## src/rtl/pipe_hazard_ctrl_pkg.sv

```systemverilog
// ---------------------------------------------------------------------------
// pipe_hazard_ctrl_pkg
// Shared definitions for the 5-stage pipeline interlock controller:
//   - default parameter values (register address width, HALT drain length,
//     performance counter width)
//   - interlock FSM state encodings
//   - NOP instruction word loaded by the bubble and flush paths
// ---------------------------------------------------------------------------
package pipe_hazard_ctrl_pkg;

    localparam int REG_ADDR_LEN = 5;
    localparam int DRAIN_CYCLES = 4;
    localparam int CNT_W        = 16;

    typedef enum logic [1:0] {
        ST_RUN    = 2'd0,
        ST_DRAIN  = 2'd1,
        ST_HALTED = 2'd2
    } hz_state_e;

    // addi x0, x0, 0 -- written into IF_ID / ID_EXE when a bubble or flush
    // replaces the real instruction.
    localparam logic [31:0] NOP_INSTR = 32'h0000_0013;

endpackage

```

## src/rtl/pipe_hazard_ctrl_reg_scoreboard.sv

```systemverilog
// ---------------------------------------------------------------------------
// reg_scoreboard
// One busy bit per architectural register. A bit is set when an instruction
// that writes that register issues, and cleared when WB writes it back.
// Register 0 is hard-wired to never be busy.
// Ports:
//   clk, rst_n          clock, asynchronous active-low reset
//   set_en, set_addr    mark set_addr busy at the next edge
//   clr_en, clr_addr    mark clr_addr free at the next edge
//   chk_valid           the checked instruction is real
//   rs1/rs1_en, rs2/rs2_en, rd/rd_en   registers of the checked instruction
//   haz                 checked instruction touches a busy register
//   all_clear           no register is busy
// ---------------------------------------------------------------------------
module reg_scoreboard #(
    parameter int ADDR_W = 5
) (
    input  logic              clk,
    input  logic              rst_n,
    input  logic              set_en,
    input  logic [ADDR_W-1:0] set_addr,
    input  logic              clr_en,
    input  logic [ADDR_W-1:0] clr_addr,
    input  logic              chk_valid,
    input  logic [ADDR_W-1:0] rs1,
    input  logic              rs1_en,
    input  logic [ADDR_W-1:0] rs2,
    input  logic              rs2_en,
    input  logic [ADDR_W-1:0] rd,
    input  logic              rd_en,
    output logic              haz,
    output logic              all_clear
);
    import pipe_hazard_ctrl_pkg::*;

    localparam int DEPTH = 1 << ADDR_W;

    logic [DEPTH-1:0] busy_q;
    logic [DEPTH-1:0] busy_d;

    assign busy_d[0] = 1'b0;

    // Set takes precedence over clear: if a register that was never marked
    // busy is written back while a new writer issues, the new write is the
    // one still outstanding. A busy target can never be set in the same
    // cycle because the WAW term of haz blocks the issue.
    generate
        for (genvar gi = 1; gi < DEPTH; gi++) begin : g_busy
            assign busy_d[gi] = (set_en && set_addr == ADDR_W'(gi)) ||
                                (busy_q[gi] && !(clr_en && clr_addr == ADDR_W'(gi)));
        end
    endgenerate

    always_ff @(posedge clk or negedge rst_n) begin
        if (!rst_n) begin
            busy_q <= '0;
        end else begin
            busy_q <= busy_d;
        end
    end

    // No bypass: a register cleared at edge N only unblocks ID in cycle N+1.
    assign haz = chk_valid && ((rs1_en && busy_q[rs1]) ||
                               (rs2_en && busy_q[rs2]) ||
                               (rd_en  && busy_q[rd]));

    assign all_clear = ~|busy_q;

endmodule

```

## src/rtl/pipe_hazard_ctrl.sv

```systemverilog
// ---------------------------------------------------------------------------
// pipe_hazard_ctrl
// Central interlock controller for the IF/ID/EXE/MEM/WB pipeline. Detects
// RAW/WAW hazards at ID through a register scoreboard, squashes on taken
// branches, and sequences HALT: drain the pipeline, then assert sticky halt.
// Ports:
//   clk, rst_n                 clock, asynchronous active-low reset
//   id_*                       decoded fields of the instruction in IF_ID
//   exe_br_taken               branch/jump in EXE resolved taken
//   wb_wr_en, wb_rd            register-file write-back
//   stall_if                   hold PC and IF_ID
//   bubble_ex                  load a NOP into ID_EXE
//   flush_if_id                replace IF_ID with a NOP
//   issue                      ID instruction advances into ID_EXE
//   halt                       processor halted (sticky until reset)
//   stall_cnt, flush_cnt       saturating performance counters
// ---------------------------------------------------------------------------
module pipe_hazard_ctrl #(
    parameter int REG_ADDR_LEN = pipe_hazard_ctrl_pkg::REG_ADDR_LEN,
    parameter int DRAIN_CYCLES = pipe_hazard_ctrl_pkg::DRAIN_CYCLES,
    parameter int CNT_W        = pipe_hazard_ctrl_pkg::CNT_W
) (
    input  logic                    clk,
    input  logic                    rst_n,
    input  logic                    id_valid,
    input  logic [REG_ADDR_LEN-1:0] id_rs1,
    input  logic                    id_rs1_en,
    input  logic [REG_ADDR_LEN-1:0] id_rs2,
    input  logic                    id_rs2_en,
    input  logic [REG_ADDR_LEN-1:0] id_rd,
    input  logic                    id_rd_en,
    input  logic                    id_is_halt,
    input  logic                    exe_br_taken,
    input  logic                    wb_wr_en,
    input  logic [REG_ADDR_LEN-1:0] wb_rd,
    output logic                    stall_if,
    output logic                    bubble_ex,
    output logic                    flush_if_id,
    output logic                    issue,
    output logic                    halt,
    output logic [CNT_W-1:0]        stall_cnt,
    output logic [CNT_W-1:0]        flush_cnt
);
    import pipe_hazard_ctrl_pkg::*;

    localparam int DRAIN_W = $clog2(DRAIN_CYCLES + 1);

    hz_state_e          state_q, state_d;
    logic [DRAIN_W-1:0] drain_cnt_q, drain_cnt_d;
    logic [CNT_W-1:0]   stall_cnt_q, stall_cnt_d;
    logic [CNT_W-1:0]   flush_cnt_q, flush_cnt_d;

    logic haz;
    logic all_clear;
    logic sb_set_en;
    logic sb_clr_en;

    assign sb_set_en = issue && id_rd_en && (id_rd != '0);
    // Once halted every input is ignored, including write-backs.
    assign sb_clr_en = wb_wr_en && (state_q != ST_HALTED);

    reg_scoreboard #(
        .ADDR_W (REG_ADDR_LEN)
    ) u_scoreboard (
        .clk       (clk),
        .rst_n     (rst_n),
        .set_en    (sb_set_en),
        .set_addr  (id_rd),
        .clr_en    (sb_clr_en),
        .clr_addr  (wb_rd),
        .chk_valid (id_valid),
        .rs1       (id_rs1),
        .rs1_en    (id_rs1_en),
        .rs2       (id_rs2),
        .rs2_en    (id_rs2_en),
        .rd        (id_rd),
        .rd_en     (id_rd_en),
        .haz       (haz),
        .all_clear (all_clear)
    );

    // State and counter registers
    always_ff @(posedge clk or negedge rst_n) begin
        if (!rst_n) begin
            state_q     <= ST_RUN;
            drain_cnt_q <= '0;
            stall_cnt_q <= '0;
            flush_cnt_q <= '0;
        end else begin
            state_q     <= state_d;
            drain_cnt_q <= drain_cnt_d;
            stall_cnt_q <= stall_cnt_d;
            flush_cnt_q <= flush_cnt_d;
        end
    end

    // Next-state and counter updates
    always_comb begin
        state_d     = state_q;
        drain_cnt_d = drain_cnt_q;
        stall_cnt_d = stall_cnt_q;
        flush_cnt_d = flush_cnt_q;
        unique case (state_q)
            ST_RUN: begin
                if (exe_br_taken) begin
                    if (flush_cnt_q != '1) flush_cnt_d = flush_cnt_q + CNT_W'(1);
                end else if (haz) begin
                    if (stall_cnt_q != '1) stall_cnt_d = stall_cnt_q + CNT_W'(1);
                end else if (id_valid && id_is_halt) begin
                    state_d     = ST_DRAIN;
                    drain_cnt_d = DRAIN_W'(DRAIN_CYCLES);
                end
            end
            ST_DRAIN: begin
                // exe_br_taken cannot legitimately occur here; it is ignored.
                if (drain_cnt_q != '0) drain_cnt_d = drain_cnt_q - DRAIN_W'(1);
                if (drain_cnt_q == '0 && all_clear) state_d = ST_HALTED;
            end
            ST_HALTED: begin
            end
            default: state_d = ST_RUN;
        endcase
    end

    // Pipeline control outputs
    always_comb begin
        stall_if    = 1'b0;
        bubble_ex   = 1'b0;
        flush_if_id = 1'b0;
        issue       = 1'b0;
        halt        = 1'b0;
        unique case (state_q)
            ST_RUN: begin
                if (exe_br_taken) begin
                    // Squashes whatever sits in ID, HALT or hazarded included.
                    flush_if_id = 1'b1;
                    bubble_ex   = 1'b1;
                end else if (haz) begin
                    stall_if  = 1'b1;
                    bubble_ex = 1'b1;
                end else if (id_valid) begin
                    issue    = 1'b1;
                    // HALT issues but freezes fetch behind it.
                    stall_if = id_is_halt;
                end
            end
            ST_DRAIN: begin
                stall_if  = 1'b1;
                bubble_ex = 1'b1;
            end
            ST_HALTED: begin
                halt      = 1'b1;
                stall_if  = 1'b1;
                bubble_ex = 1'b1;
            end
            default: begin
            end
        endcase
        // Outputs are combinational from live inputs, so hold them low while
        // reset is asserted rather than waiting for the state to settle.
        if (!rst_n) begin
            stall_if    = 1'b0;
            bubble_ex   = 1'b0;
            flush_if_id = 1'b0;
            issue       = 1'b0;
            halt        = 1'b0;
        end
    end

    assign stall_cnt = stall_cnt_q;
    assign flush_cnt = flush_cnt_q;

endmodule

```

## config.mk

```make
export PLATFORM = asap7
export DESIGN_NAME = pipe_hazard_ctrl
export DESIGN_NICKNAME = d
export VERILOG_FILES = /design/src/rtl/pipe_hazard_ctrl_pkg.sv /design/src/rtl/pipe_hazard_ctrl_reg_scoreboard.sv /design/src/rtl/pipe_hazard_ctrl.sv
export SDC_FILE = /design/constraint.sdc
export NUM_CORES = 1
export LEC_CHECK = 0
export BUFFER_PORTS_ARGS = -buffer_cell BUFx2_ASAP7_75t_R
export CAP_MARGIN = 40
export CORE_MARGIN = 1
export CORE_UTILIZATION = 35
export CORNER = BC
export CTS_CLUSTER_SIZE = 30
export DETAILED_ROUTE_END_ITERATION = 10
export HOLD_SLACK_MARGIN = 15.0
export PLACE_DENSITY_LB_ADDON = 0.3
export SYNTH_ARGS = -nofsm -noshare
export SYNTH_HDL_FRONTEND = slang
export SYNTH_HIERARCHICAL = 1
export SYNTH_MINIMUM_KEEP_SIZE = 0
export SYNTH_SLANG_ARGS = --single-unit
```

## constraint.sdc

```tcl
# times in ps, capacitances in fF
create_clock -name clk -period 440 [get_ports clk]
set_input_delay 44 -clock clk [delete_from_list [all_inputs] [get_ports clk]]
set_output_delay 44 -clock clk [all_outputs]
set_load 1 [all_outputs]
```

## asap7_excerpts/config.mk

```make
# From asap7/config.mk (excerpt)
# A value set with ?= is a default, which the design's own settings replace.
export DONT_USE_CELLS          = *x1p*_ASAP7* *xp*_ASAP7*
export DONT_USE_CELLS          += SDF* ICG*
export IO_PLACER_H             ?= M4
export IO_PLACER_V             ?= M5
export MIN_ROUTING_LAYER       ?= M2
export MIN_CLK_ROUTING_LAYER   ?= M4
export MAX_ROUTING_LAYER       ?= M7
```

## asap7_excerpts/tech.lef

```lef
# From asap7/lef/asap7_tech_1x_201209.lef (excerpt)
LAYER M1
  TYPE ROUTING ;
  DIRECTION VERTICAL ;
  PITCH 0.036 ;
  WIDTH 0.018 ;
END M1
LAYER M2
  TYPE ROUTING ;
  DIRECTION HORIZONTAL ;
  WIDTH 0.018 ;
  PITCH 0.045 0.036 ;
END M2
LAYER M3
  TYPE ROUTING ;
  DIRECTION VERTICAL ;
  PITCH 0.036 ;
  WIDTH 0.018 ;
END M3
LAYER M4
  TYPE ROUTING ;
  DIRECTION HORIZONTAL ;
  PITCH 0.048 ;
  WIDTH 0.024 ;
END M4
LAYER M5
  TYPE ROUTING ;
  DIRECTION VERTICAL ;
  PITCH 0.048 ;
  WIDTH 0.024 ;
END M5
LAYER M6
  TYPE ROUTING ;
  DIRECTION HORIZONTAL ;
  PITCH 0.064 ;
  WIDTH 0.032 ;
END M6
LAYER M7
  TYPE ROUTING ;
  DIRECTION VERTICAL ;
  PITCH 0.064 ;
  WIDTH 0.032 ;
  TYPE ROUTING ;
  DIRECTION VERTICAL ;
END M7
# From asap7/lef/asap7sc7p5t_28_R_1x_220121a.lef (excerpt)
SITE asap7sc7p5t
  CLASS CORE ;
  SIZE 0.054 BY 0.270 ;
END asap7sc7p5t
```

## asap7_excerpts/setRC.tcl

```tcl
# From asap7/setRC.tcl (excerpt)
# Resistance in kohm and capacitance in fF, per um of wire. Final timing uses extracted values instead.
set_layer_rc -layer M2 -resistance 4.62311E-02 -capacitance 1.84542E-01
set_layer_rc -layer M3 -resistance 3.63251E-02 -capacitance 1.53955E-01
set_layer_rc -layer M4 -resistance 2.03083E-02 -capacitance 1.89434E-01
set_layer_rc -layer M5 -resistance 1.93005E-02 -capacitance 1.71593E-01
set_layer_rc -layer M6 -resistance 1.18619E-02 -capacitance 1.76146E-01
set_layer_rc -layer M7 -resistance 1.25311E-02 -capacitance 1.47030E-01
set_wire_rc -signal -resistance 3.23151E-02 -capacitance 1.73323E-01
set_wire_rc -clock -resistance 5.13971E-02 -capacitance 1.44549E-01
```

## asap7_excerpts/cells.lib

```liberty
/* Excerpt of the cell library that the flow read, with its values unchanged. It holds, for a
   selection of cell families, the type with the most total area after synthesis (run 1). It also
   covers part of the worst setup path after synthesis (run 1). Some of that path's arcs have their
   delay table, with only the index points near the path's slews and loads. Where several tables fit
   an arc's edges, the slowest sets its delay; tables that set no delay on this path are left out.
   All files have the units and conditions of the first. Everything else is left out. */
/* asap7/lib/NLDM/asap7sc7p5t_AO_RVT_FF_nldm_211120.lib.gz */
library (asap7sc7p5t_AO_RVT_FF_nldm_211120) {
  delay_model : table_lookup;
  capacitive_load_unit (1,ff);
  leakage_power_unit : "1pW";
  time_unit : "1ps";
  voltage_unit : "1V";
  input_threshold_pct_fall : 50;
  input_threshold_pct_rise : 50;
  nom_temperature : 0;
  nom_voltage : 0.77;
  output_threshold_pct_fall : 50;
  output_threshold_pct_rise : 50;
  slew_lower_threshold_pct_fall : 10;
  slew_lower_threshold_pct_rise : 10;
  slew_upper_threshold_pct_fall : 90;
  slew_upper_threshold_pct_rise : 90;
  operating_conditions (PVT_0P77V_0C) {
    process : 1;
    temperature : 0;
    voltage : 0.77;
  }
  lu_table_template (delay_template_7x7_x1) {
    variable_1 : input_net_transition;
    variable_2 : total_output_net_capacitance;
  }
  cell (AO21x1_ASAP7_75t_R) {
    area : 0.08748;
    leakage_power () {
      value : 82.0151;
    }
    pin (Y) {
      direction : output;
      function : "(A1 * A2) + (B)";
      timing () {
        related_pin : "B";
        timing_sense : positive_unate;
        timing_type : combinational;
        when : "(!A1 * A2)";
        cell_rise (delay_template_7x7_x1) {
          index_1 ("5, 10");
          index_2 ("0.72, 1.44");
          values ( \
            "10.343, 12.4777", \
            "11.8318, 13.9384" \
          );
        }
      }
    }
    pin (A1) {
      direction : input;
      capacitance : 0.620008;
    }
    pin (A2) {
      direction : input;
      capacitance : 0.634173;
    }
    pin (B) {
      direction : input;
      capacitance : 0.634463;
    }
  }
}
/* asap7/lib/NLDM/asap7sc7p5t_INVBUF_RVT_FF_nldm_220122.lib.gz */
library (asap7sc7p5t_INVBUF_RVT_FF_nldm_211120) {
  lu_table_template (delay_template_7x7_x1) {
    variable_1 : input_net_transition;
    variable_2 : total_output_net_capacitance;
  }
  cell (BUFx4f_ASAP7_75t_R) {
    area : 0.11664;
    pin (Y) {
      direction : output;
      function : "A";
      timing () {
        related_pin : "A";
        timing_sense : positive_unate;
        timing_type : combinational;
        cell_rise (delay_template_7x7_x1) {
          index_1 ("5, 10, 20, 40");
          index_2 ("2.88, 5.76, 11.52");
          values ( \
            "12.3425, 14.6753, 18.7598", \
            "13.8758, 16.171, 20.2855", \
            "16.5135, 18.815, 22.9114", \
            "20.0382, 22.4149, 26.6022" \
          );
        }
      }
    }
    pin (A) {
      direction : input;
      capacitance : 1.08995;
    }
  }
}
/* asap7/lib/NLDM/asap7sc7p5t_OA_RVT_FF_nldm_211120.lib.gz */
library (asap7sc7p5t_OA_RVT_FF_nldm_211120) {
  lu_table_template (delay_template_7x7_x1) {
    variable_1 : input_net_transition;
    variable_2 : total_output_net_capacitance;
  }
  cell (OA211x2_ASAP7_75t_R) {
    area : 0.11664;
    leakage_power () {
      value : 109.87;
    }
    pin (Y) {
      direction : output;
      function : "(A1 * B * C) + (A2 * B * C)";
    }
    pin (A1) {
      direction : input;
      capacitance : 0.541166;
    }
    pin (A2) {
      direction : input;
      capacitance : 0.570419;
    }
    pin (B) {
      direction : input;
      capacitance : 0.437017;
    }
    pin (C) {
      direction : input;
      capacitance : 0.447261;
    }
  }
  cell (OAI21x1_ASAP7_75t_R) {
    area : 0.11664;
    pin (Y) {
      direction : output;
      function : "(!A1 * !A2) + (!B)";
      timing () {
        related_pin : "A1";
        timing_sense : negative_unate;
        timing_type : combinational;
        cell_rise (delay_template_7x7_x1) {
          index_1 ("20, 40");
          index_2 ("0.72, 1.44, 2.88");
          values ( \
            "11.6419, 13.9745, 17.9575", \
            "15.0582, 18.0923, 23.2044" \
          );
        }
      }
    }
    pin (A1) {
      direction : input;
      capacitance : 1.23921;
    }
    pin (A2) {
      direction : input;
      capacitance : 1.07892;
    }
    pin (B) {
      direction : input;
      capacitance : 1.37889;
    }
  }
}
/* asap7/lib/NLDM/asap7sc7p5t_SIMPLE_RVT_FF_nldm_211120.lib.gz */
library (asap7sc7p5t_SIMPLE_RVT_FF_nldm_250407) {
  lu_table_template (delay_template_7x7) {
    variable_1 : input_net_transition;
    variable_2 : total_output_net_capacitance;
  }
  cell (AND3x1_ASAP7_75t_R) {
    area : 0.08748;
    pin (Y) {
      direction : output;
      function : "(A * B * C)";
      timing () {
        related_pin : "C";
        timing_sense : positive_unate;
        timing_type : combinational;
        cell_rise (delay_template_7x7) {
          index_1 ("10, 20, 40");
          index_2 ("0.72, 1.44, 2.88");
          values ( \
            "17.804, 20.4043, 24.8589", \
            "19.0026, 21.6116, 26.0782", \
            "20.7297, 23.4116, 27.9541" \
          );
        }
      }
    }
    pin (A) {
      direction : input;
      capacitance : 0.653322;
    }
    pin (B) {
      direction : input;
      capacitance : 0.612447;
    }
    pin (C) {
      direction : input;
      capacitance : 0.645417;
    }
  }
  cell (NAND2x1_ASAP7_75t_R) {
    area : 0.08748;
    pin (Y) {
      direction : output;
      function : "(!A) + (!B)";
      timing () {
        related_pin : "A";
        timing_sense : negative_unate;
        timing_type : combinational;
        cell_fall (delay_template_7x7) {
          index_1 ("20, 40");
          index_2 ("0.72, 1.44, 2.88");
          values ( \
            "7.63134, 9.55224, 12.9468", \
            "8.94421, 11.3913, 15.4823" \
          );
        }
      }
    }
    pin (A) {
      direction : input;
      capacitance : 1.07898;
    }
    pin (B) {
      direction : input;
      capacitance : 1.08055;
    }
  }
  cell (OR3x1_ASAP7_75t_R) {
    area : 0.08748;
    pin (Y) {
      direction : output;
      function : "(A) + (B) + (C)";
      timing () {
        related_pin : "C";
        timing_sense : positive_unate;
        timing_type : combinational;
        cell_fall (delay_template_7x7) {
          index_1 ("5, 10, 20, 40");
          index_2 ("2.88, 5.76");
          values ( \
            "26.5745, 33.9556", \
            "27.4568, 34.8433", \
            "29.1497, 36.5426", \
            "31.9081, 39.4055" \
          );
        }
      }
    }
    pin (A) {
      direction : input;
      capacitance : 0.653695;
    }
    pin (B) {
      direction : input;
      capacitance : 0.613187;
    }
    pin (C) {
      direction : input;
      capacitance : 0.646268;
    }
  }
}
/* asap7/lib/NLDM/asap7sc7p5t_SEQ_RVT_FF_nldm_220123.lib */
library (asap7sc7p5t_SEQ_RVT_FF_nldm_220123) {
  cell (DFFASRHQNx1_ASAP7_75t_R) {
    area : 0.37908;
    leakage_power () {
      value : 190.671;
    }
    pin (QN) {
      direction : output;
      function : "IQN";
    }
    pin (CLK) {
      direction : input;
      capacitance : 0.503152;
    }
    pin (D) {
      direction : input;
      capacitance : 0.623429;
    }
    pin (RESETN) {
      direction : input;
      capacitance : 0.802909;
    }
    pin (SETN) {
      direction : input;
      capacitance : 1.16446;
    }
    ff (IQN,IQNN) {
      clear : "!SETN";
      clocked_on : "CLK";
      next_state : "!D";
      preset : "!RESETN";
    }
  }
}
```

Use of the excerpt's cells after synthesis (run 1)
Instances and area: DFFASRHQNx1 (number 68, total area 25.777 sq um); AO21x1 (number 54, total area 4.724 sq um); OA211x2 (number 36, total area 4.199 sq um); NAND2x1 (number 42, total area 3.674 sq um); OAI21x1 (number 30, total area 3.499 sq um); OR3x1 (number 26, total area 2.274 sq um); AND3x1 (number 17, total area 1.487 sq um); BUFx4f (number 2, total area 0.233 sq um); types not in the excerpt (28) (number 259, total area 23.153 sq um); total (number 534, total area 69.022 sq um).

Worst setup path after synthesis (run 1), arc by arc
Ideal clock, no wire load.

Path type: input to register. Arrival at the input port: 44.0 ps.

Arc by arc: BUFx4f (arc A->Y, transitions rise->rise, input slew 0.0 ps, fanout 8, output load 6.71 fF, arc delay 13.8 ps); BUFx4f (arc A->Y, transitions rise->rise, input slew 13.1 ps, fanout 10, output load 5.66 fF, arc delay 16.9 ps); AND2x2 (arc A->Y, transitions rise->rise, input slew 11.7 ps, fanout 1, output load 0.63 fF, arc delay 14.5 ps); AO21x1 (arc B->Y, transitions rise->rise, input slew 6.7 ps, fanout 1, output load 0.49 fF, arc delay 10.2 ps); AO221x1 (arc A2->Y, transitions rise->rise, input slew 7.1 ps, fanout 1, output load 1.05 fF, arc delay 21.3 ps); NOR2x1 (arc A->Y, transitions rise->fall, input slew 11.7 ps, fanout 1, output load 0.95 fF, arc delay 9.5 ps); OA221x2 (arc A1->Y, transitions fall->fall, input slew 10.3 ps, fanout 1, output load 0.53 fF, arc delay 25.7 ps); AO221x2 (arc C->Y, transitions fall->fall, input slew 7.8 ps, fanout 4, output load 3.01 fF, arc delay 29.4 ps); NOR2x1 (arc A->Y, transitions fall->rise, input slew 14.4 ps, fanout 2, output load 1.98 fF, arc delay 12.4 ps); AND3x1 (arc C->Y, transitions rise->rise, input slew 15.7 ps, fanout 2, output load 1.33 fF, arc delay 20.7 ps); AND3x1 (arc C->Y, transitions rise->rise, input slew 12.9 ps, fanout 2, output load 1.61 fF, arc delay 21.3 ps); AND3x1 (arc B->Y, transitions rise->rise, input slew 14.3 ps, fanout 3, output load 2.77 fF, arc delay 25.2 ps); NAND2x1 (arc A->Y, transitions rise->fall, input slew 20.8 ps, fanout 4, output load 2.59 fF, arc delay 12.3 ps); OR3x1 (arc C->Y, transitions fall->fall, input slew 15.9 ps, fanout 4, output load 4.75 fF, arc delay 33.3 ps); OAI21x1 (arc A1->Y, transitions fall->rise, input slew 27.7 ps, fanout 1, output load 0.62 fF, arc delay 12.6 ps).

Data arrival time: 323.2 ps. Data required time: 424.6 ps. Slack: 101.4 ps.

==> flow_summary.toml, run 1 <==
[pwr]
p_per_area_mw_per_mm2 = 7750
p_seq_share_pct = 43.3
p_total_w = 0.000622
pwr-share-clk_pct = 29.2
combPwrFrac_pct = 27.5
p_sw_w = 0.000231
swShare_pct = 37.1
power_leakage_nw = 41.6
p_int_w = 0.000391
ir_drop_mv = 2.04

[clocking]
clk-insertion-delay-late_ps = 49
cts_root_buffer = "BUFx4"
clk_pin_slew_ps = 19
ctsHoldBuffers = 0
post_cts.repair.setup_buffers = 0
cts_buffers = 9
tritoncts = "done"
clk_path_buf_depth = 2
cts_resized = 0
cts_max_level = 3
cts_sinks = 68

[setup_path]
regToRegSetupSlack_ps = 78
cp_max_fo = 5
required_ps = 396
endpoint_kind = "output pin"
arrival_ps = 329
worst_setup_path_start_kind = "flop"
path_class = "flop to output pin"

[die]
num_io_pins = 66
core_um2 = 193
start_util_pct = 35.8
die-area_um2 = 257
die_h_um = 16.0
rows = 51
die_w_um = 16.0

[detailed_routing]
via_per_inst = 7.18
routed-wl-m3_um = 770
vias = 5518
wl_um = 1640
drcViolationCount = 0
ant_nets = 0
dr.pass1.iters = 4
m2Wirelength_um = 646
dr_wl_m4_um = 173
drtIter0Drc = 123
detail_route.wl_per_cell_um = 2.13

[placed_design]
gp_congestion = 0.575
placed_cell_area_um2 = 78.2
dp_hpwl_um = 1280
dp_slack_ps = 51.7
portBuffers = 65
dp.cells = 753

[yosys]
yosys.area.top_type = "DFFASRHQNx1"
synth_most_common_cell = "INVx1"
synth_common_cells = "84 x INVx1, 68 x DFFASRHQNx1, 54 x AO21x1"
synth_top_area_share_pct = 37.3
synthTopCellsByArea = "DFFASRHQNx1 37%, AO21x1 6.8%, OA211x2 6.1%"
synthFlopType = "DFFASRHQNx1"
synth.distinct_cells = 36
async_flop_share_pct = 100
yosys_warnings = 33
synth_area_um2 = 69.0
synth_seq_cells = 68
syn_inst = 534
synth_area_per_cell_um2 = 0.129
yosysSeqAreaShare_pct = 37.3

[timing]
worstMarginPinSlew_ps = 137
rsz0062_at_grt = "no"
finClkSkew_ps = 4.86
finalSetupTns_ps = 0
max_freq_mhz = 2680
min_period_over_period_pct = 84.8
finalHoldViolations = 0
slew_violations = 0
relSlewSlack_pct = 57.2
setup_slack_ps = 66.7
min_period_ps = 373
setup_viol = 0

[global_routing]
grt_usage_pct = 7.70
grt_pass1_vias = 4993
grt_pass1_wl_um = 2580
grt-ovfl-total = 0
grt_max_degree = 41

[final_layout]
layoutNonFillerInstCount = 769
fin_area_um2 = 80.2
layout-drive-gt1-share_pct = 28.8
fin_nets = 691
antenna_cells = 0
area_growth_pct = 16.2

[outcome]
status = "finished, final reports clean"

[min_path]
hp-class = "input port to asynchronous set/reset pin"

[run]
drv_cap = 0
[sequential cells by signal, indices dropped and copies added, names as in the netlist]
| register | cells |
|---|---|
| flush_cnt | 16 |
| stall_cnt | 16 |
| u_scoreboard/busy_q | 31 |
| drain_cnt_q | 3 |
| state_q | 2 |
[cell type report]
class	instances	area (um^2)
Tie cell	68	2.97
Fill cell	986	112
Inverter	87	3.85
Tap cell	102	2.97
Clock buffer	11	1.33
Clock inverter	5	0.700
Sequential cell	68	25.8
Multi-Input combinational cell	361	37.6
Timing Repair Buffer	67	4.97
[final timing paths]
| kind | start | to | depth (start not counted) |
|---|---|---|---|
| worst max-delay path | u_scoreboard/busy_q[3] | bubble_ex | 11 |
| min in group clk | id_rd[3] | u_scoreboard/busy_q[31] | 2 |
| max in group asynchronous | rst_n | u_scoreboard/busy_q[26] | 2 |
| worst max register to register | u_scoreboard/busy_q[3] | u_scoreboard/busy_q[6] | 13 |
| worst min-delay path | rst_n | u_scoreboard/busy_q[5] | 1 |
| worst min register to register | flush_cnt[15] | flush_cnt[15] | 1 |
[metrics by stage]
stage | utilization (%) | hold slack, ps
3_5_place_dp | 40.6 | 39.8
4_1_cts | 41.7 | 21.6
5_1_grt | 41.7 | 22.5
3_3_place_gp | 40.6 | 39.1
6_report | 41.7 | 21.0
2_1_floorplan | - | 27.1
[worst max-delay path: stages, from the launching register on]
cell and delay (ps):
DFFASRHQNx1 60, NAND2x1 9, OA211x2 26, OA21x2 17, OR4x1 26, OA211x2 28, AO221x2 30, NOR2x1 13
AND3x1 21, INVx1 6, OA211x2 27, BUFx2 16
[layer usage]
metal,vias to the layer above,global-route usage (%),part of all wire (%)
M7,-,0,0
M6,0,0,0
M5,0,1.91,3.0
M4,63,2.13,11
M3,357,14.7,47
M2,3057,18.9,39
M1,2041,-,-
[layout by cell type (no fill, tap or decap), types with 16 or more instances in the layout]
cell	instances
TIEHIx1	68
AO21x1	54
OR3x1	26
AND3x1	17
BUFx2	65
DFFASRHQNx1	68
NAND2x1	42
AND2x2	28
XNOR2x2	18
OA211x2	36
OAI21x1	30
NOR2x1	17
INVx1	84
OR4x1	16
[power groups by stage]
stage | combinational (W) | clock, W | sequential (W)
global route | 0.000179 | 0.000191 | 0.000271
detailed placement | 0.000170 | 0 | 0.000274
CTS | 0.000171 | 0.000184 | 0.000268
global placement | 0.000168 | 0 | 0.000274
floorplan | 0.000142 | 0 | 0.000260
finish | 0.000171 | 0.000182 | 0.000269
[cell families after synthesis]
group,Yosys count,share of synthesized area (%)
other,2,0.127
flip-flops,68,37.3
AO/OA/AOI/OAI,158,24.9
buffers and inverters,103,7.98
AND/OR/NAND/NOR,182,24.7
XOR/XNOR,21,4.94
Note: power is estimated with default switching activity, not from simulation.
==> inputs of run 2 (changes only) <==
Settings changed: ABC_AREA set to 1.
Clock period 440 ps to 390 ps, I/O delays scaled along.
==> run 2 against run 1 <==
First-iteration DRC count is 18% higher. Sequential power is 16% higher. Wire length is 16% higher. Non-clock buffer count is 7 higher. Clock power is 14% higher. Via count is 12% higher. Combinational power grew to 2.5 times the previous value. Worst hold slack better by 0.97 ps. Clock-buffer cell count is 2 higher. Highest routed layer unchanged.
==> flow_summary.toml, run 2 <==
[setup_path]
r2r-end = "u_scoreboard/busy_q[4]"
cp_max_fo = 5
path_buf_inv = 2
slowest_delay_ps = 63
cp_common_cell = "NOR2x1"
cp_top_family = "compound AO/OA/AOI/OAI gates"
cp_cell_sequence = "AND2x2, OAI21x1, NOR2x1, OAI21x1, NOR2x1, NOR2x1, NOR2x1, AOI21x1, INVx1, AO21x1, AOI21x1, BUFx2"
worst_setup_path_start_kind = "flop"
regToRegSetupSlack_ps = 83
required_ps = 351
timing.rr.start = "u_scoreboard/busy_q[8]"
rr_worst_depth = 15
arrival_ps = 275
endpoint_kind = "output pin"
path_class = "flop to output pin"
cpMaxStageDelayCell = "DFFASRHQNx1"

[yosys]
async_flop_share_pct = 100
yosys_warnings = 33
yosys.area.top_type = "DFFASRHQNx1"
synthFlopType = "DFFASRHQNx1"
synth_top_area_share_pct = 31.9
synthAdderAreaFrac_pct = 0
synth_most_common_cell = "INVx1"
synth_xor_area_share_pct = 3.57
synth-simple-area-share_pct = 29.9
synth_area_per_cell_um2 = 0.125
synth_seq_cells = 68
syn_inst = 648
synth_comb_area_leader = "simple AND/OR/NAND/NOR gates"
synth_compound_area_share_pct = 24.8
synth.distinct_cells = 33
yosysSeqAreaShare_pct = 31.9
synth_common_cells = "93 x INVx1, 91 x NOR2x1, 77 x OAI21x1"
synth_area_um2 = 80.8
synthTopCellsByArea = "DFFASRHQNx1 32%, OAI21x1 11%, NOR2x1 9.9%"

[pwr]
p_per_area_mw_per_mm2 = 10400
power_leakage_nw = 45.5
ir_drop_mv = 2.34

[global_routing]
grt.m2_usage_pct = 19.5
grt_pass1_vias = 5542
grt_use_m3_pct = 14.5
grt_max_degree = 51
grt-ovfl-total = 0
grt_pass1_wl_um = 2970
use_m4_pct = 2.62
grt.busiest_layer = "M2"
grt_usage_pct = 7.87

[final_layout]
final_common_cell = "INVx1"
most-common-layout-cells = "93 x INVx1, 91 x NOR2x1, 77 x OAI21x1"
area_growth_pct = 12.9
fin_nets = 798
largest_reg_flops = 31
antenna_cells = 0
regMostFlops = "u_scoreboard/busy_q"
fin_area_um2 = 91.2
layout-drive-gt1-share_pct = 21.3

[detailed_routing]
wl_um = 1900
drcViolationCount = 0
dr.pass1.iters = 4
ant_nets = 0
detail_route.wl_per_cell_um = 2.16
vias = 6207
via_per_inst = 7.03
drtIter0Drc = 145

[clocking]
clk-insertion-delay-late_ps = 48
tritoncts = "done"
clk_path_buf_depth = 2
cts_root_buffer = "BUFx4"
cts_max_level = 3
cts_resized = 0
cts_buffers = 9
cts_sinks = 68
clk_pin_slew_ps = 17

[timing]
finClkSkew_ps = 3.42
finalSetupTns_ps = 0
min_period_over_period_pct = 80.5
min_period_ps = 314
max_freq_mhz = 3190
relSlewSlack_pct = 62.0
slew_violations = 0
worstMarginPinSlew_ps = 122
finalHoldViolations = 0
setup_viol = 0
rsz0062_at_grt = "no"

[die]
die-area_um2 = 296
core_um2 = 225
rows = 55
num_io_pins = 66
die_h_um = 17.2
start_util_pct = 36.0
die_w_um = 17.2

[min_path]
worstHoldStart = "exe_br_taken"
holdPathEnd = "flush_cnt[7]"
hold_depth = 4
hp-class = "input port to flop"

[placed_design]
portBuffers = 65
dp_hpwl_um = 1440
placed_cell_area_um2 = 89.1
gp_congestion = 0.592

[outcome]
status = "finished, final reports clean"

[run]
drv_cap = 0
-- run 2: logic make-up (layout without fill, tap and decap cells) --
logic type             count (synthesis)  in the layout
AND/OR/NAND/NOR                      254            254
AO/OA/AOI/OAI                        174            174
buffers and inverters                132            191
flip-flops                            68             68
XOR/XNOR                              18             18
other                                  2             68
-- run 2: layout make-up --
type	instances	area, um^2
fill	1214	133
multi-input combinational	446	47.2
tap	110	3.21
tie	68	2.97
inverter	102	4.68
sequential	68	25.8
clock buffer	13	1.63
clock inverter	2	0.190
timing repair buffer	74	5.58
-- run 2: how the worst max path moves through the flow --
| stage | start | end | slack, ps | cells past startpoint |
|---|---|---|---|---|
| 2_1_floorplan | id_rd[0] | u_scoreboard/busy_q[1] | 99 | 17 |
| 3_3_place_gp | id_rd[1] | u_scoreboard/busy_q[9] | 53 | 14 |
| 3_5_place_dp | id_rd[1] | u_scoreboard/busy_q[7] | 50 | 14 |
| 4_1_cts | u_scoreboard/busy_q[17] | stall_if | 74 | 12 |
| 5_1_grt | u_scoreboard/busy_q[21] | stall_if | 60 | 12 |
| 6_report | u_scoreboard/busy_q[17] | stall_if | 76 | 12 |
-- run 2: stage by stage --
stage               total power [W]  worst slack (ps)  std cells  hold slack (ps)  util, %
floorplan                  0.000674              99.3        714             22.1        -
global placement           0.000748              52.6        864             40.2     39.7
detailed placement         0.000750              50.4        864             41.0     39.7
CTS                        0.000957              73.9        883             20.0     40.6
global route               0.000989              60.5        883             20.1     40.6
finish                     0.000951              76.1        883             21.9     40.6
-- run 2: power breakdown --
| group | internal (W) | total [W] | switching [W] |
|---|---|---|---|
| Combinational | 0.000180 | 0.000432 | 0.000252 |
| Clock | 0.000108 | 0.000208 | 0.0000999 |
| Sequential | 0.000249 | 0.000311 | 0.0000615 |
| Total | 0.000537 | 0.000951 | 0.000413 |
-- run 2: what timing repair did --
action	CTS	global route
hold buffers	4	0
setup buffers	0	0
hold endpoints to repair	18	0
endpoints found under the setup margin	0	0
-- run 2: routing by layer --
metal	wire length [um]	share of wire, %
M7	0	0
M6	0	0
M5	47	2.5
M4	211	11
M3	886	47
M2	759	40
-- run 2: tightest hold or removal path, cell delays in order --
cell and delay [ps]:
BUFx2 13, NAND2x2 10, AOI211x1 12, AOI21x1 7
==> inputs of run 3 (changes only) <==
Settings changed: ABC_AREA 1 to 0.
Clock period 390 ps to 310 ps, I/O delays scaled along.
==> run 3 against run 2 <==
The run now ends with setup timing unresolved. Sequential power rose by 18%. Clock-buffer cell count fell by 1. Sequential cell count did not move. Largest cell class unchanged.
==> flow_summary.toml, run 3 (synthesis results as in run 1) <==
[setup_path]
cp_cell_sequence = "NAND2x1, OA211x2, OR3x1, OA211x2, OA221x2, AO221x2, NOR2x1, AND3x1, AND3x1, BUFx3, BUFx3"
path_class = "flop to output pin"
cpMaxStageDelayCell = "DFFASRHQNx1"
arrival_ps = 321
endpoint_kind = "output pin"
cp_max_fo = 4
slowest_delay_ps = 57
worst_setup_path_start_kind = "flop"
required_ps = 279

[detailed_routing]
wl_um = 1710
ant_nets = 0
drtIter0Drc = 129
drcViolationCount = 0
detail_route.wl_per_cell_um = 2.04
dr.pass1.iters = 4
via_per_inst = 6.90
vias = 5772

[timing]
setup_slack_ps = -41.9
max_freq_mhz = 2840
finClkSkew_ps = 3.94
finalSetupTns_ps = -1306
worstMarginPinSlew_ps = 83.4
rsz0062_at_grt = "yes"
finalHoldViolations = 0
min_period_ps = 352
relSlewSlack_pct = 73.9
min_period_over_period_pct = 114
slew_violations = 0
setup_viol = 37

[placed_design]
dp_slack_ps = -39.1
gp_congestion = 0.610
placed_cell_area_um2 = 84.2
portBuffers = 65
dp_hpwl_um = 1380

[final_layout]
regMostFlops = "u_scoreboard/busy_q"
area_growth_pct = 25.6
final_common_cell = "INVx1"
postLayoutCoreUtil_pct = 45.0
fin_nets = 759
fin_area_um2 = 86.7
antenna_cells = 0
largest_reg_flops = 31
layout-drive-gt1-share_pct = 37.1
most-common-layout-cells = "83 x INVx1, 68 x DFFASRHQNx1, 68 x TIEHIx1"

[pwr]
pwr-share-clk_pct = 26.9
p_sw_w = 0.000333
ir_drop_mv = 2.54
p_int_w = 0.000622
swShare_pct = 34.9
p_seq_share_pct = 38.3
power_leakage_nw = 47.5
p_per_area_mw_per_mm2 = 11000
combPwrFrac_pct = 34.8

[clocking]
cts_root_buffer = "BUFx4"
cts_sinks = 68
tritoncts = "done"
clk_path_buf_depth = 2
clk-insertion-delay-late_ps = 48
clk_pin_slew_ps = 19
cts_buffers = 9
cts_max_level = 3

[die]
start_util_pct = 35.8
num_io_pins = 66
rows = 51
die_h_um = 16.0
die_w_um = 16.0
core_um2 = 193
die-area_um2 = 257

[global_routing]
grt_pass1_vias = 5322
grt_max_degree = 28
grt_usage_pct = 7.96
grt_pass1_wl_um = 2650
grt-ovfl-total = 0

[min_path]
hp-class = "input port to flop"

[run]
drv_cap = 0

[outcome]
violations = "setup timing"
status = "finished, violations left"
[run 3: cell count changes in the layout (fill, tap and decap cells not counted), sizes merged, moves of 16 or more]
cell and change:
XOR2 -17, AOI21 -21, AO21 +32, NAND2 -17, AO32 -29, OR3 +28, BUF +60, OAI21 -47
OR4 +16, NOR2 -77, XNOR2 +20, OA211 +36, OR5 -26
[run 3: critical path: cells and delay by family, from the launching register on]
family	cells	cell delay, ps
simple gates	5	83
buf+inv	2	26
flops	1	57
compound gates	4	104
[run 3: stage by stage]
step | cells | total power (W) | hold slack [ps]
finish | 837 | 0.000955 | 21.2
global route | 837 | 0.000983 | 19.8
CTS | 837 | 0.000954 | 19.0
detailed placement | 815 | 0.000699 | 41.1
global placement | 815 | 0.000695 | 40.4
floorplan | 600 | 0.000572 | 14.1
[run 3: area by class of cell]
type                    count  area, um^2
clock buffers              12        1.50
clock inverters             4       0.350
fillers                  1015         106
inverters                  87        3.86
multi-input cells         361        38.1
flip-flops and latches     68        25.8
well taps                 102        2.97
tie cells                  68        2.97
repair buffers            135        11.2
[run 3: path summary, 6_finish.rpt]
kind	to	slack (ps)	start	depth (start not counted)
min in group asynchronous	state_q[1]	22	rst_n	3
min	flush_cnt[0]	21	exe_br_taken	3
max	issue	-42	u_scoreboard/busy_q[3]	11
max reg2reg	u_scoreboard/busy_q[6]	-41	u_scoreboard/busy_q[3]	14
max in group asynchronous	flush_cnt[8]	266	rst_n	3
min reg2reg	flush_cnt[15]	41	flush_cnt[15]	1
[run 3: per-layer routing]
metal  routed length (um)  part of all wire, %  vias up  GRT usage [%]
M1                      -                    -     2177              -
M2                    657                   38     3179           18.5
M3                    825                   48      348           15.8
M4                    158                  9.2       64           2.12
M5                     68                  4.0        2           2.43
M6                      0                    0        2              0
M7                      0                    0        -              0
[run 3: what timing repair did]
item | CTS | global route
pin swaps | 7 | 9
setup endpoints to repair | 34 | 42
hold endpoints to repair | 20 | 0
hold buffers | 3 | 0
gates resized for setup | 4 | 4
setup buffers | 3 | 1
[run 3: power groups by stage]
| stage | registers, W | clock network, W | logic [W] |
|---|---|---|---|
| floorplan | 0.000370 | 0 | 0.000203 |
| finish | 0.000366 | 0.000257 | 0.000332 |
| CTS | 0.000365 | 0.000259 | 0.000330 |
| detailed placement | 0.000372 | 0 | 0.000327 |
| global route | 0.000368 | 0.000268 | 0.000347 |
| global placement | 0.000371 | 0 | 0.000324 |
